## config.mk

```make
export PLATFORM = asap7
export DESIGN_NAME = serial_add_ctrl
export DESIGN_NICKNAME = d
export VERILOG_FILES = /design/src/rtl/serial_add_ctrl.sv
export SDC_FILE = /design/constraint.sdc
export NUM_CORES = 1
export LEC_CHECK = 0
export ABC_AREA = 1
export BUFFER_PORTS_ARGS = -buffer_cell BUFx4_ASAP7_75t_R
export CAP_MARGIN = 40
export CORE_MARGIN = 1.5
export CORE_UTILIZATION = 53
export CORNER = BC
export DETAILED_ROUTE_END_ITERATION = 12
export PLACE_DENSITY_LB_ADDON = 0.15
export SLEW_MARGIN = 40
export SYNTH_ARGS = -nofsm -noshare
export SYNTH_HDL_FRONTEND = slang
export SYNTH_SLANG_ARGS = --single-unit
```

## constraint.sdc

```tcl
# times in ps, capacitances in fF
create_clock -name clk -period 160 [get_ports clk]
set_input_delay 16 -clock clk [delete_from_list [all_inputs] [get_ports clk]]
set_output_delay 16 -clock clk [all_outputs]
set_load 1 [all_outputs]
```

## src/rtl/serial_add_ctrl.sv

```systemverilog
// Bit-serial WIDTH-bit adder sequencer: one shared full-adder cell (two half-adder
// cells plus an OR) stepped LSB to MSB, with a start/busy/done handshake.
//
// state | meaning
// IDLE  | waiting for start; last result held on sum/cout/ovf
// RUN   | one operand bit added per clock, cnt counts bits done
// DONE  | one-cycle result pulse; start here re-enters RUN with no bubble
module serial_add_ctrl #(
    parameter int WIDTH = 8,
    parameter int CNT_W = $clog2(WIDTH) + 1
) (
    input  logic             clk,
    input  logic             rst_n,
    input  logic             start,
    input  logic             abort,
    input  logic [WIDTH-1:0] a,
    input  logic [WIDTH-1:0] b,
    input  logic             cin,
    output logic             ready,
    output logic             busy,
    output logic             done,
    output logic [WIDTH-1:0] sum,
    output logic             cout,
    output logic             ovf
);

    localparam logic [1:0] IDLE = 2'd0;
    localparam logic [1:0] RUN  = 2'd1;
    localparam logic [1:0] DONE = 2'd2;

    logic [1:0]       state;
    logic [WIDTH-1:0] a_sh;
    logic [WIDTH-1:0] b_sh;
    logic [WIDTH-1:0] res_sh;
    logic             carry;
    logic [CNT_W-1:0] cnt;

    logic [1:0]       ha0;
    logic [1:0]       ha1;
    logic             carry_next;
    logic [WIDTH-1:0] res_next;
    logic             last_bit;

    // Half-adder cell, returns {carry, sum}
    function automatic logic [1:0] half_add(input logic x, input logic y);
        return {x & y, x ^ y};
    endfunction

    always_comb begin
        ha0        = half_add(a_sh[0], b_sh[0]);
        ha1        = half_add(ha0[0], carry);
        carry_next = ha0[1] | ha1[1];
        res_next   = {ha1[0], res_sh[WIDTH-1:1]};
        last_bit   = (cnt == CNT_W'(WIDTH - 1));
    end

    assign ready = (state == IDLE) || (state == DONE);
    assign busy  = (state == RUN);
    assign done  = (state == DONE);

    always_ff @(posedge clk or negedge rst_n) begin
        if (!rst_n) begin
            state  <= IDLE;
            a_sh   <= '0;
            b_sh   <= '0;
            res_sh <= '0;
            carry  <= 1'b0;
            cnt    <= '0;
            sum    <= '0;
            cout   <= 1'b0;
            ovf    <= 1'b0;
        end else begin
            case (state)
                IDLE, DONE: begin
                    if (start) begin
                        a_sh  <= a;
                        b_sh  <= b;
                        carry <= cin;
                        cnt   <= '0;
                        state <= RUN;
                    end else begin
                        state <= IDLE;
                    end
                end
                RUN: begin
                    if (abort) begin
                        state <= IDLE;
                    end else begin
                        a_sh   <= a_sh >> 1;
                        b_sh   <= b_sh >> 1;
                        res_sh <= res_next;
                        carry  <= carry_next;
                        cnt    <= cnt + CNT_W'(1);
                        if (last_bit) begin
                            sum   <= res_next;
                            cout  <= carry_next;
                            // carry here is the carry into the MSB
                            ovf   <= carry ^ carry_next;
                            state <= DONE;
                        end
                    end
                end
                default: state <= IDLE;
            endcase
        end
    end

endmodule
```

Word-level counts from Yosys, hierarchy flattened
Index checks and enable logic that the tools add are counted.
{ "classes": {"muxes": 16, "bitwise": 7, "n_reduce_logical": 7, "eq_ne": 6, "addsub": 1} }
{ "ops": {"columns": ["op", "count"], "rows": [
  ["two-way mux 8 bit", 4],
  ["case mux 8 bit (2 select lines)", 2],
  ["two-way mux 4 bit", 2],
  ["case mux 4 bit (2 select lines)", 1],
  ["AND reduction 3 bit", 2],
  ["adder 4 x 1 -> 4 bit (second input constant)", 1],
  ["== test 4 x 3 -> 1 bit (second input constant)", 1],
  ["two-way mux 2 bit", 2],
  ["!= test 2 bit (second input constant)", 2],
  ["case mux 2 bit (2 select lines)", 1],
  ["two-way mux 1 bit", 3],
  ["!= test 3 x 2 -> 1 bit (second input constant)", 1],
  ["bitwise XOR 1 bit", 3],
  ["bitwise AND 1 bit", 2],
  ["== test 2 x 1 -> 1 bit (second input constant)", 1],
  ["== test 2 bit (second input constant)", 1],
  ["zero test 2 bit", 1],
  ["case mux 1 bit (2 select lines)", 1],
  ["AND reduction 2 bit", 1],
  ["nonzero test 2 bit", 1],
  ["OR reduction 2 bit", 1],
  ["logical OR 1 bit", 1],
  ["NOT 1 bit", 1],
  ["OR 1 bit", 1]
]} }
{ "totals": {"ff_bits": 41, "input_bits": 21, "wordCells": 46, "out_inout_bits": 13} }

Longest topological paths before layout
Gate-level depths: netlist of the first run.
{ "depth": {"word_depth": 5, "mapped_depth": 8, "ltp_nobuf": 6} }

Least setup slack after synthesis of the first run
Ideal clock, no wire load.
{ "synth_path": {"kind": "register -> register", "start": "reg state[0]", "end": "reg cnt[0]", "required_ps": 145.3, "path_buffers": 3, "slack_ps": -8.3, "stages_incl_launch_ff": 7, "synth_period_minus_slack_ps": 168.3, "arrival_time_ps": 153.6, "setup_ps": 14.7, "cell_sequence": "DFFASRHQNx1 -> BUFx3 -> AND2x2 -> AOI21x1 -> BUFx6f -> BUFx12f -> OA21x2"} }
{ "synth_via": {"elab_chain_cells": 4, "word_cells_on_any_way": 9, "cone_classes": "eq/ne: 4; mux: 1; reduce/logical: 4"} }
{ "synth_rtl": {"columns": ["element", "line", "rtl"], "rows": [
  ["start, declared", "31", "logic [1:0] state;"],
  ["start signal, assigned", "63", "state <= IDLE;"],
  ["start signal, assigned", "80", "state <= RUN;"],
  ["start signal, assigned", "82", "state <= IDLE;"],
  ["== test 2 bit / zero test 2 bit (equally long branches)", "73", "case (state)"],
  ["OR reduction 2 bit", "73", null],
  ["!= test 2 bit (no line) / nonzero test 2 bit (equally long branches)", null, null],
  ["AND reduction 3 bit (no line)", null, null],
  ["end signal, assigned", "93", "cnt <= cnt + CNT_W'(1);"],
  ["end, declared", "36", "logic [CNT_W-1:0] cnt;"]
]} }
Several ways; a longest one is shown, not always the timed one.
A chain may end at the register's enable or synchronous reset.

Worst setup path after layout of the first run
{ "layout_path": {"start": "reg state[0]", "end": "reg a_sh[6]"} }
{ "layout_via": {"elab_chain_cells": 4, "word_cells_on_any_way": 9, "cone_classes": "eq/ne: 4; mux: 1; reduce/logical: 4"} }
{ "layout_rtl": {"columns": ["element", "line", "rtl"], "rows": [
  ["== test 2 bit / zero test 2 bit (equally long branches)", "73", null],
  ["OR reduction 2 bit", "73", null],
  ["!= test 2 bit (no line) / nonzero test 2 bit (equally long branches)", null, null],
  ["AND reduction 3 bit (no line)", null, null],
  ["end signal, assigned", "89", "a_sh <= a_sh >> 1;"],
  ["end, declared", "32", "logic [WIDTH-1:0] a_sh;"]
]} }
Several ways; a longest one is shown, not always the timed one.

==> results of run 1 <==
path summary, 6_finish.rpt:
check / startpoint / to / slack [ps] / depth (start not counted)
worst max-delay path: state[0] / a_sh[6] / -7 / 7
worst min-delay path: a[1] / a_sh[1] / 2 / 4
worst max register to register: state[0] / a_sh[6] / -7 / 7
worst min register to register: ovf / ovf / 48 / 3
max in group asynchronous: rst_n / sum[0] / 85 / 5
min in group asynchronous: rst_n / sum[6] / 3 / 4
where the power goes:
group / internal [µW] / leakage (µW) / switching [µW]
registers: 504 / 0.00432 / 59.7
logic: 383 / 0.0193 / 419
clock network: 92.7 / 0.000560 / 134
flip-flops by register name (all words and copies together), names as in the netlist:
register,count
a_sh,8
carry,1
cnt,4
sum,8
res_sh,7
b_sh,8
state,2
cout,1
ovf,1
area by class of cell:
type	instances	area (µm²)
Clock buffer	6	0.598
Clock inverter	2	0.160
Fill cell	346	17.5
Inverter	45	2.10
Multi-Input combinational cell	150	15.9
Sequential cell	40	15.2
Tap cell	58	1.69
Tie cell	40	1.75
Timing Repair Buffer	74	8.14
cell usage in the layout, fill, tap and decap left out, types with 2 or more instances in the layout:
cell type	netlist	layout
DFFASRHQNx1	40	40
NAND2x2	1	2
NOR2x1	34	33
OAI21x1	21	21
AO21x1	8	8
BUFx4f	0	2
AOI21x1	10	10
BUFx6f	3	18
AO21x2	2	2
BUFx2	6	17
NAND2x1	22	21
OA21x2	16	16
BUFx4	0	30
INVx3	0	2
TIEHIx1	1	40
BUFx3	4	10
INVx1	43	40
NOR2x2	2	3
AND3x1	17	17
NOR3x1	10	10
INVx2	1	3
routing by layer:
| layer | track usage, % | wire (µm) |
|---|---|---|
| M2 | 13.3 | 222 |
| M3 | 13.9 | 339 |
| M4 | 2.42 | 47 |
| M5 | 1.89 | 19 |
| M6 | 0 | 0 |
| M7 | 0 | 0 |
timing repair:
item,4_1_cts,5_1_grt
pin swaps,4,5
endpoints found under the setup margin,23,32
hold buffers,4,6
endpoints found under the hold margin,40,6
setup buffers,8,1
gates cloned,3,2
gates resized for setup,23,9
worst register-to-register path: stages (launching register included):
cell         delay (ps)
DFFASRHQNx1          50
BUFx3                22
AND2x4               17
AOI21x1              13
BUFx6f               25
INVx2                13
OAI21x1               9
NAND2x1               8
cell families (layout without fill, tap and decap cells):
group / Yosys count / count (layout)
flops: 40 / 40
xor+xnor: 2 / 2
other cells: 1 / 40
simple gates: 90 / 90
fa+ha+maj: 1 / 1
buf+inv: 59 / 127
compound gates: 57 / 57
per-stage QoR:
| stage | std cells | setup slack, ps | util [%] | TNS, ps |
|---|---|---|---|---|
| finish | 415 | -7.28 | 72.2 | -83.2 |
| global route | 415 | -8.80 | 72.2 | -159 |
| CTS | 406 | -4.48 | 70.6 | -34.3 |
| detailed placement | 383 | 1.23 | 66.2 | 0 |
| global placement | 383 | 2.27 | 66.2 | 0 |
| floorplan | 289 | -1.96 | - | -4.21 |
==> metrics.txt, run 1 <==
I/O Buffers 33; Synthesis Warnings 1; Synth area leaders DFFASRHQNx1 44%, NOR2x1 8.6%, OAI21x1 7.1%; critical path's slowest cell DFFASRHQNx1; leakage power 0.0242 µW; vias in the first global route 2264; total die area 122 µm²; total power 1590 µW; CTS Buf Count 5; Worst Hold Class primary input to flop; DRT iter0 DRCs 53; CP Max Fanout 16; # nets final 378; largest family of logic cells by synthesized area simple AND/OR/NAND/NOR gates; Post-Syn Area per Cell 0.138 µm²; CP required 190 ps; number of diodes 0; Syn-to-layout area delta 32.0%; Max Cap Viol 0; crit path capture type flop; grt total ovfl 0; share of layout cells above drive strength 1 32.2%; outcome finished with violations; Final setup viols 22; Sinks on Clock Net 40; relative slew slack 62.0%; # DRC 0; CTS tree built; WP buf/inv 3; f_max 5980 MHz; dpl hpwl 422 µm; slowest stage delay, CP 50 ps; top_reg_cell synth DFFASRHQNx1; Tcrit/Tclk final 105%; die width 11.1 µm; H-tree depth 2; min Tclk post-route 167 ps; PD cells 35000 nW/µm²; CP Launch Type flop; Core ar. 63.0 µm²; violated checks negative setup slack; sequential area share after synthesis 44.0%; Netlist cell types 26; Root Buffer BUFx2; Routed WL per cell 1.52 µm; via count 2384; Post-Synthesis Cell Area 34.5 µm²; pin count of the biggest net entering global routing 38; compound-cell area share of the yosys netlist 17.9%; Final Slew Violations 0; Die H 11.1 µm; kind of critical path flop to flop; final WL 629 µm; ys async rst share 100%; Final Cell Area 45.5 µm²; hold_ws 2.16 ps; io pins 34; DRT antenna net count 0; maximum vdd drop 8.47 mV; DRT Pass-1 Iters 2; Critical Path AT 197 ps; RSZ-0062 raised after global routing yes; Initial Utilization 54.7%; cell row count 29; Commonest cells post-synth 43 x INVx1, 40 x DFFASRHQNx1, 34 x NOR2x1; Simple-Gate Fraction of Synth Area 26.3%; worst setup margin -7.28 ps; XOR/XNOR Fraction of Synth Area 0.931%; delay-heaviest family, CP buffers and inverters; area leader, netlist DFFASRHQNx1; first-pass GRT wire length 1040 µm; GPL Wtd Cong 0.501; leading cell type by number of instances after synthesis INVx1; Slew @ Worst Pin 122 ps; CTS max path bufs 2; Placement Cell Area 41.7 µm²; FF+latch count, synth 40; final hold violation count 0; Overall Global Routing Usage 6.50%; clock skew 3.66 ps; Mapped Cells 250; Clock Latency Late Sink 40 ps; Synth top area share 44.0%; Adder-Cell Fraction of Synth Area 0.592%; worst path cell trace BUFx3 > AND2x4 > AOI21x1 > BUFx6f > INVx2 > OAI21x1 > NAND2x1; Vias/cell 5.74; Worst-path clk slew 29 ps
No activity file was read; power rests on OpenSTA's default activity.
==> run 2: changes to the inputs <==
REMOVE_ABC_BUFFERS = 1   (was default)
clock period = 140 ps   (was 160 ps; I/O delays follow)
==> run 2 against run 1 <==
Effect of this change:
- the run still ends with negative setup slack unresolved
- cell count is 1.9% higher
- sequential power is 15% higher
- clock power is 41% higher
- total power is 24% higher
- combinational power is 26% higher
- sequential share of layout area is 1.4 points lower
- clock skew hardly changed
- die area stayed put
- routed wire length is 1.6% higher
- cell area is 4.5% higher
- largest power group unchanged
- highest routed layer unchanged
==> metrics.txt, run 2 (synthesis results as in run 1) <==
via count 2466 (+3.4%); DRT Pass-1 Iters 4 (+2); Die H 11.1 µm (unchanged); final hold violation count 0 (unchanged); violated checks negative setup slack; pin count of the biggest net entering global routing 41 (+7.9%); Overall Global Routing Usage 6.37% (-0.13 points); Vias/cell 5.83 (+1.5%); Fill cells 313 (-9.5%); CTS tree built; Tcrit/Tclk final 118% (+14 points); clock skew 3.70 ps (+0.0397 ps); number of diodes 0 (unchanged); PD cells 41600 nW/µm² (+19%); Final Slew Violations 0 (unchanged); leakage power 0.0257 µW (+6.1%); total power 1980 µW (+24%); vias in the first global route 2336 (+3.2%); maximum vdd drop 11.6 mV (+37%); DRT antenna net count 0 (unchanged); Final setup viols 43 (+95%); # nets final 386 (+2.1%); Syn-to-layout area delta 37.9%; first-pass GRT wire length 1030 µm (-1.1%); most frequent cells in the layout 40 x INVx1, 40 x DFFASRHQNx1, 40 x TIEHIx1; die width 11.1 µm (unchanged); share of layout cells above drive strength 1 37.0% (+4.8 points); outcome finished with violations; CTS max path bufs 2 (unchanged); worst setup margin -25.6 ps (-18.3 ps); Worst Hold Class primary input to flop; dpl hpwl 428 µm (+1.6%); Max Cap Viol 0 (unchanged); RSZ-0062 raised after global routing yes; crit path capture type flop; Root Buffer BUFx2; Core ar. 63.0 µm² (unchanged); io pins 34 (unchanged); grt total ovfl 0 (unchanged); DRT iter0 DRCs 43 (-19%); CP Max Fanout 7 (-9); Sinks on Clock Net 40 (unchanged); Largest regs a_sh: 8 flops, b_sh: 8 flops, sum: 8 flops; Worst-path clk slew 28 ps (about the same); Clock Latency Late Sink 40 ps (about the same); Critical Path AT 192 ps (-5 ps); CP Launch Type flop; H-tree depth 2 (unchanged); kind of critical path flop to flop; # DRC 0 (unchanged); min Tclk post-route 166 ps (-1.69 ps); Slew @ Worst Pin 132 ps (+10.5 ps); relative slew slack 58.7% (-3.3 points); cell row count 29 (unchanged); GPL Wtd Cong 0.519 (+3.5%); pre-CTS setup slack -16.4 ps (-17.6 ps); final WL 639 µm (+1.6%); total die area 122 µm² (unchanged); total negative setup slack -870 ps (-787 ps); CTS Buf Count 5 (unchanged); Initial Utilization 54.7% (unchanged); I/O Buffers 33 (unchanged); Routed WL per cell 1.51 µm (-0.33%); f_max 6040 MHz (+1.0%); CP required 167 ps (-23 ps)
==> run 2: cell count changes in the layout (fill, tap and decap cells not counted), sizes merged <==
cell,delta
INV,-2
BUF,+10
==> run 2: repair_timing <==
action,in CTS,in global routing
endpoints found under the hold margin,40,2
pin swaps,5,17
setup buffers,9,2
gates cloned,4,0
setup endpoints to repair,42,43
hold buffers,2,3
gates resized for setup,33,12
==> run 2: routing by layer <==
layer	vias up	track usage (%)	wire length, µm
M1	956	-	-
M2	1372	13.9	232
M3	109	12.9	332
M4	29	1.96	45
M5	0	2.36	29
M6	0	0	0
M7	-	0	0
==> run 2: report_power, final <==
group	internal (µW)	switching [µW]	leakage [µW]
registers	576	74.7	0.00432
logic	480	526	0.0205
clock network	177	143	0.000826
==> run 2: worst max-delay path, cell delays in order (launching register included) <==
cell and delay [ps]:
DFFASRHQNx1 51, BUFx3 19, INVx3 7, BUFx6f 12
NAND3x2 12, BUFx6f 21, NOR2x2 9, OAI21x1 8
NAND2x1 9
==> run 2: worst paths after layout <==
path                               start         to  slack, ps  depth (start not counted)
worst min register to register       ovf        ovf         46                          3
worst max-delay path            state[0]     cnt[3]        -26                          8
min in group asynchronous          rst_n  res_sh[1]         20                          3
worst max register to register  state[0]     cnt[3]        -26                          8
worst min-delay path                b[7]    b_sh[7]          1                          3
max in group asynchronous          rst_n    a_sh[3]         90                          3
==> run 2: cell type report <==
cell class | instances | area, µm² | share of cell area, %
sequential | 40 | 15.2 | 31.9
tie | 40 | 1.75 | 3.68
clock buffer | 8 | 1.01 | 2.12
timing repair buffer | 82 | 8.97 | 18.9
tap | 58 | 1.69 | 3.56
multi-input combinational | 150 | 16.8 | 35.4
inverter | 45 | 2.13 | 4.48
==> run 2: stage by stage <==
step	std cells	util [%]	hold WS, ps	area, µm²
floorplan	275	-	-2.90	34.7
global placement	395	67.9	30.0	42.7
detailed placement	395	67.9	29.7	42.7
CTS	418	73.4	0.0263	46.2
global route	423	75.5	0.158	47.5
finish	423	75.5	1.15	47.5
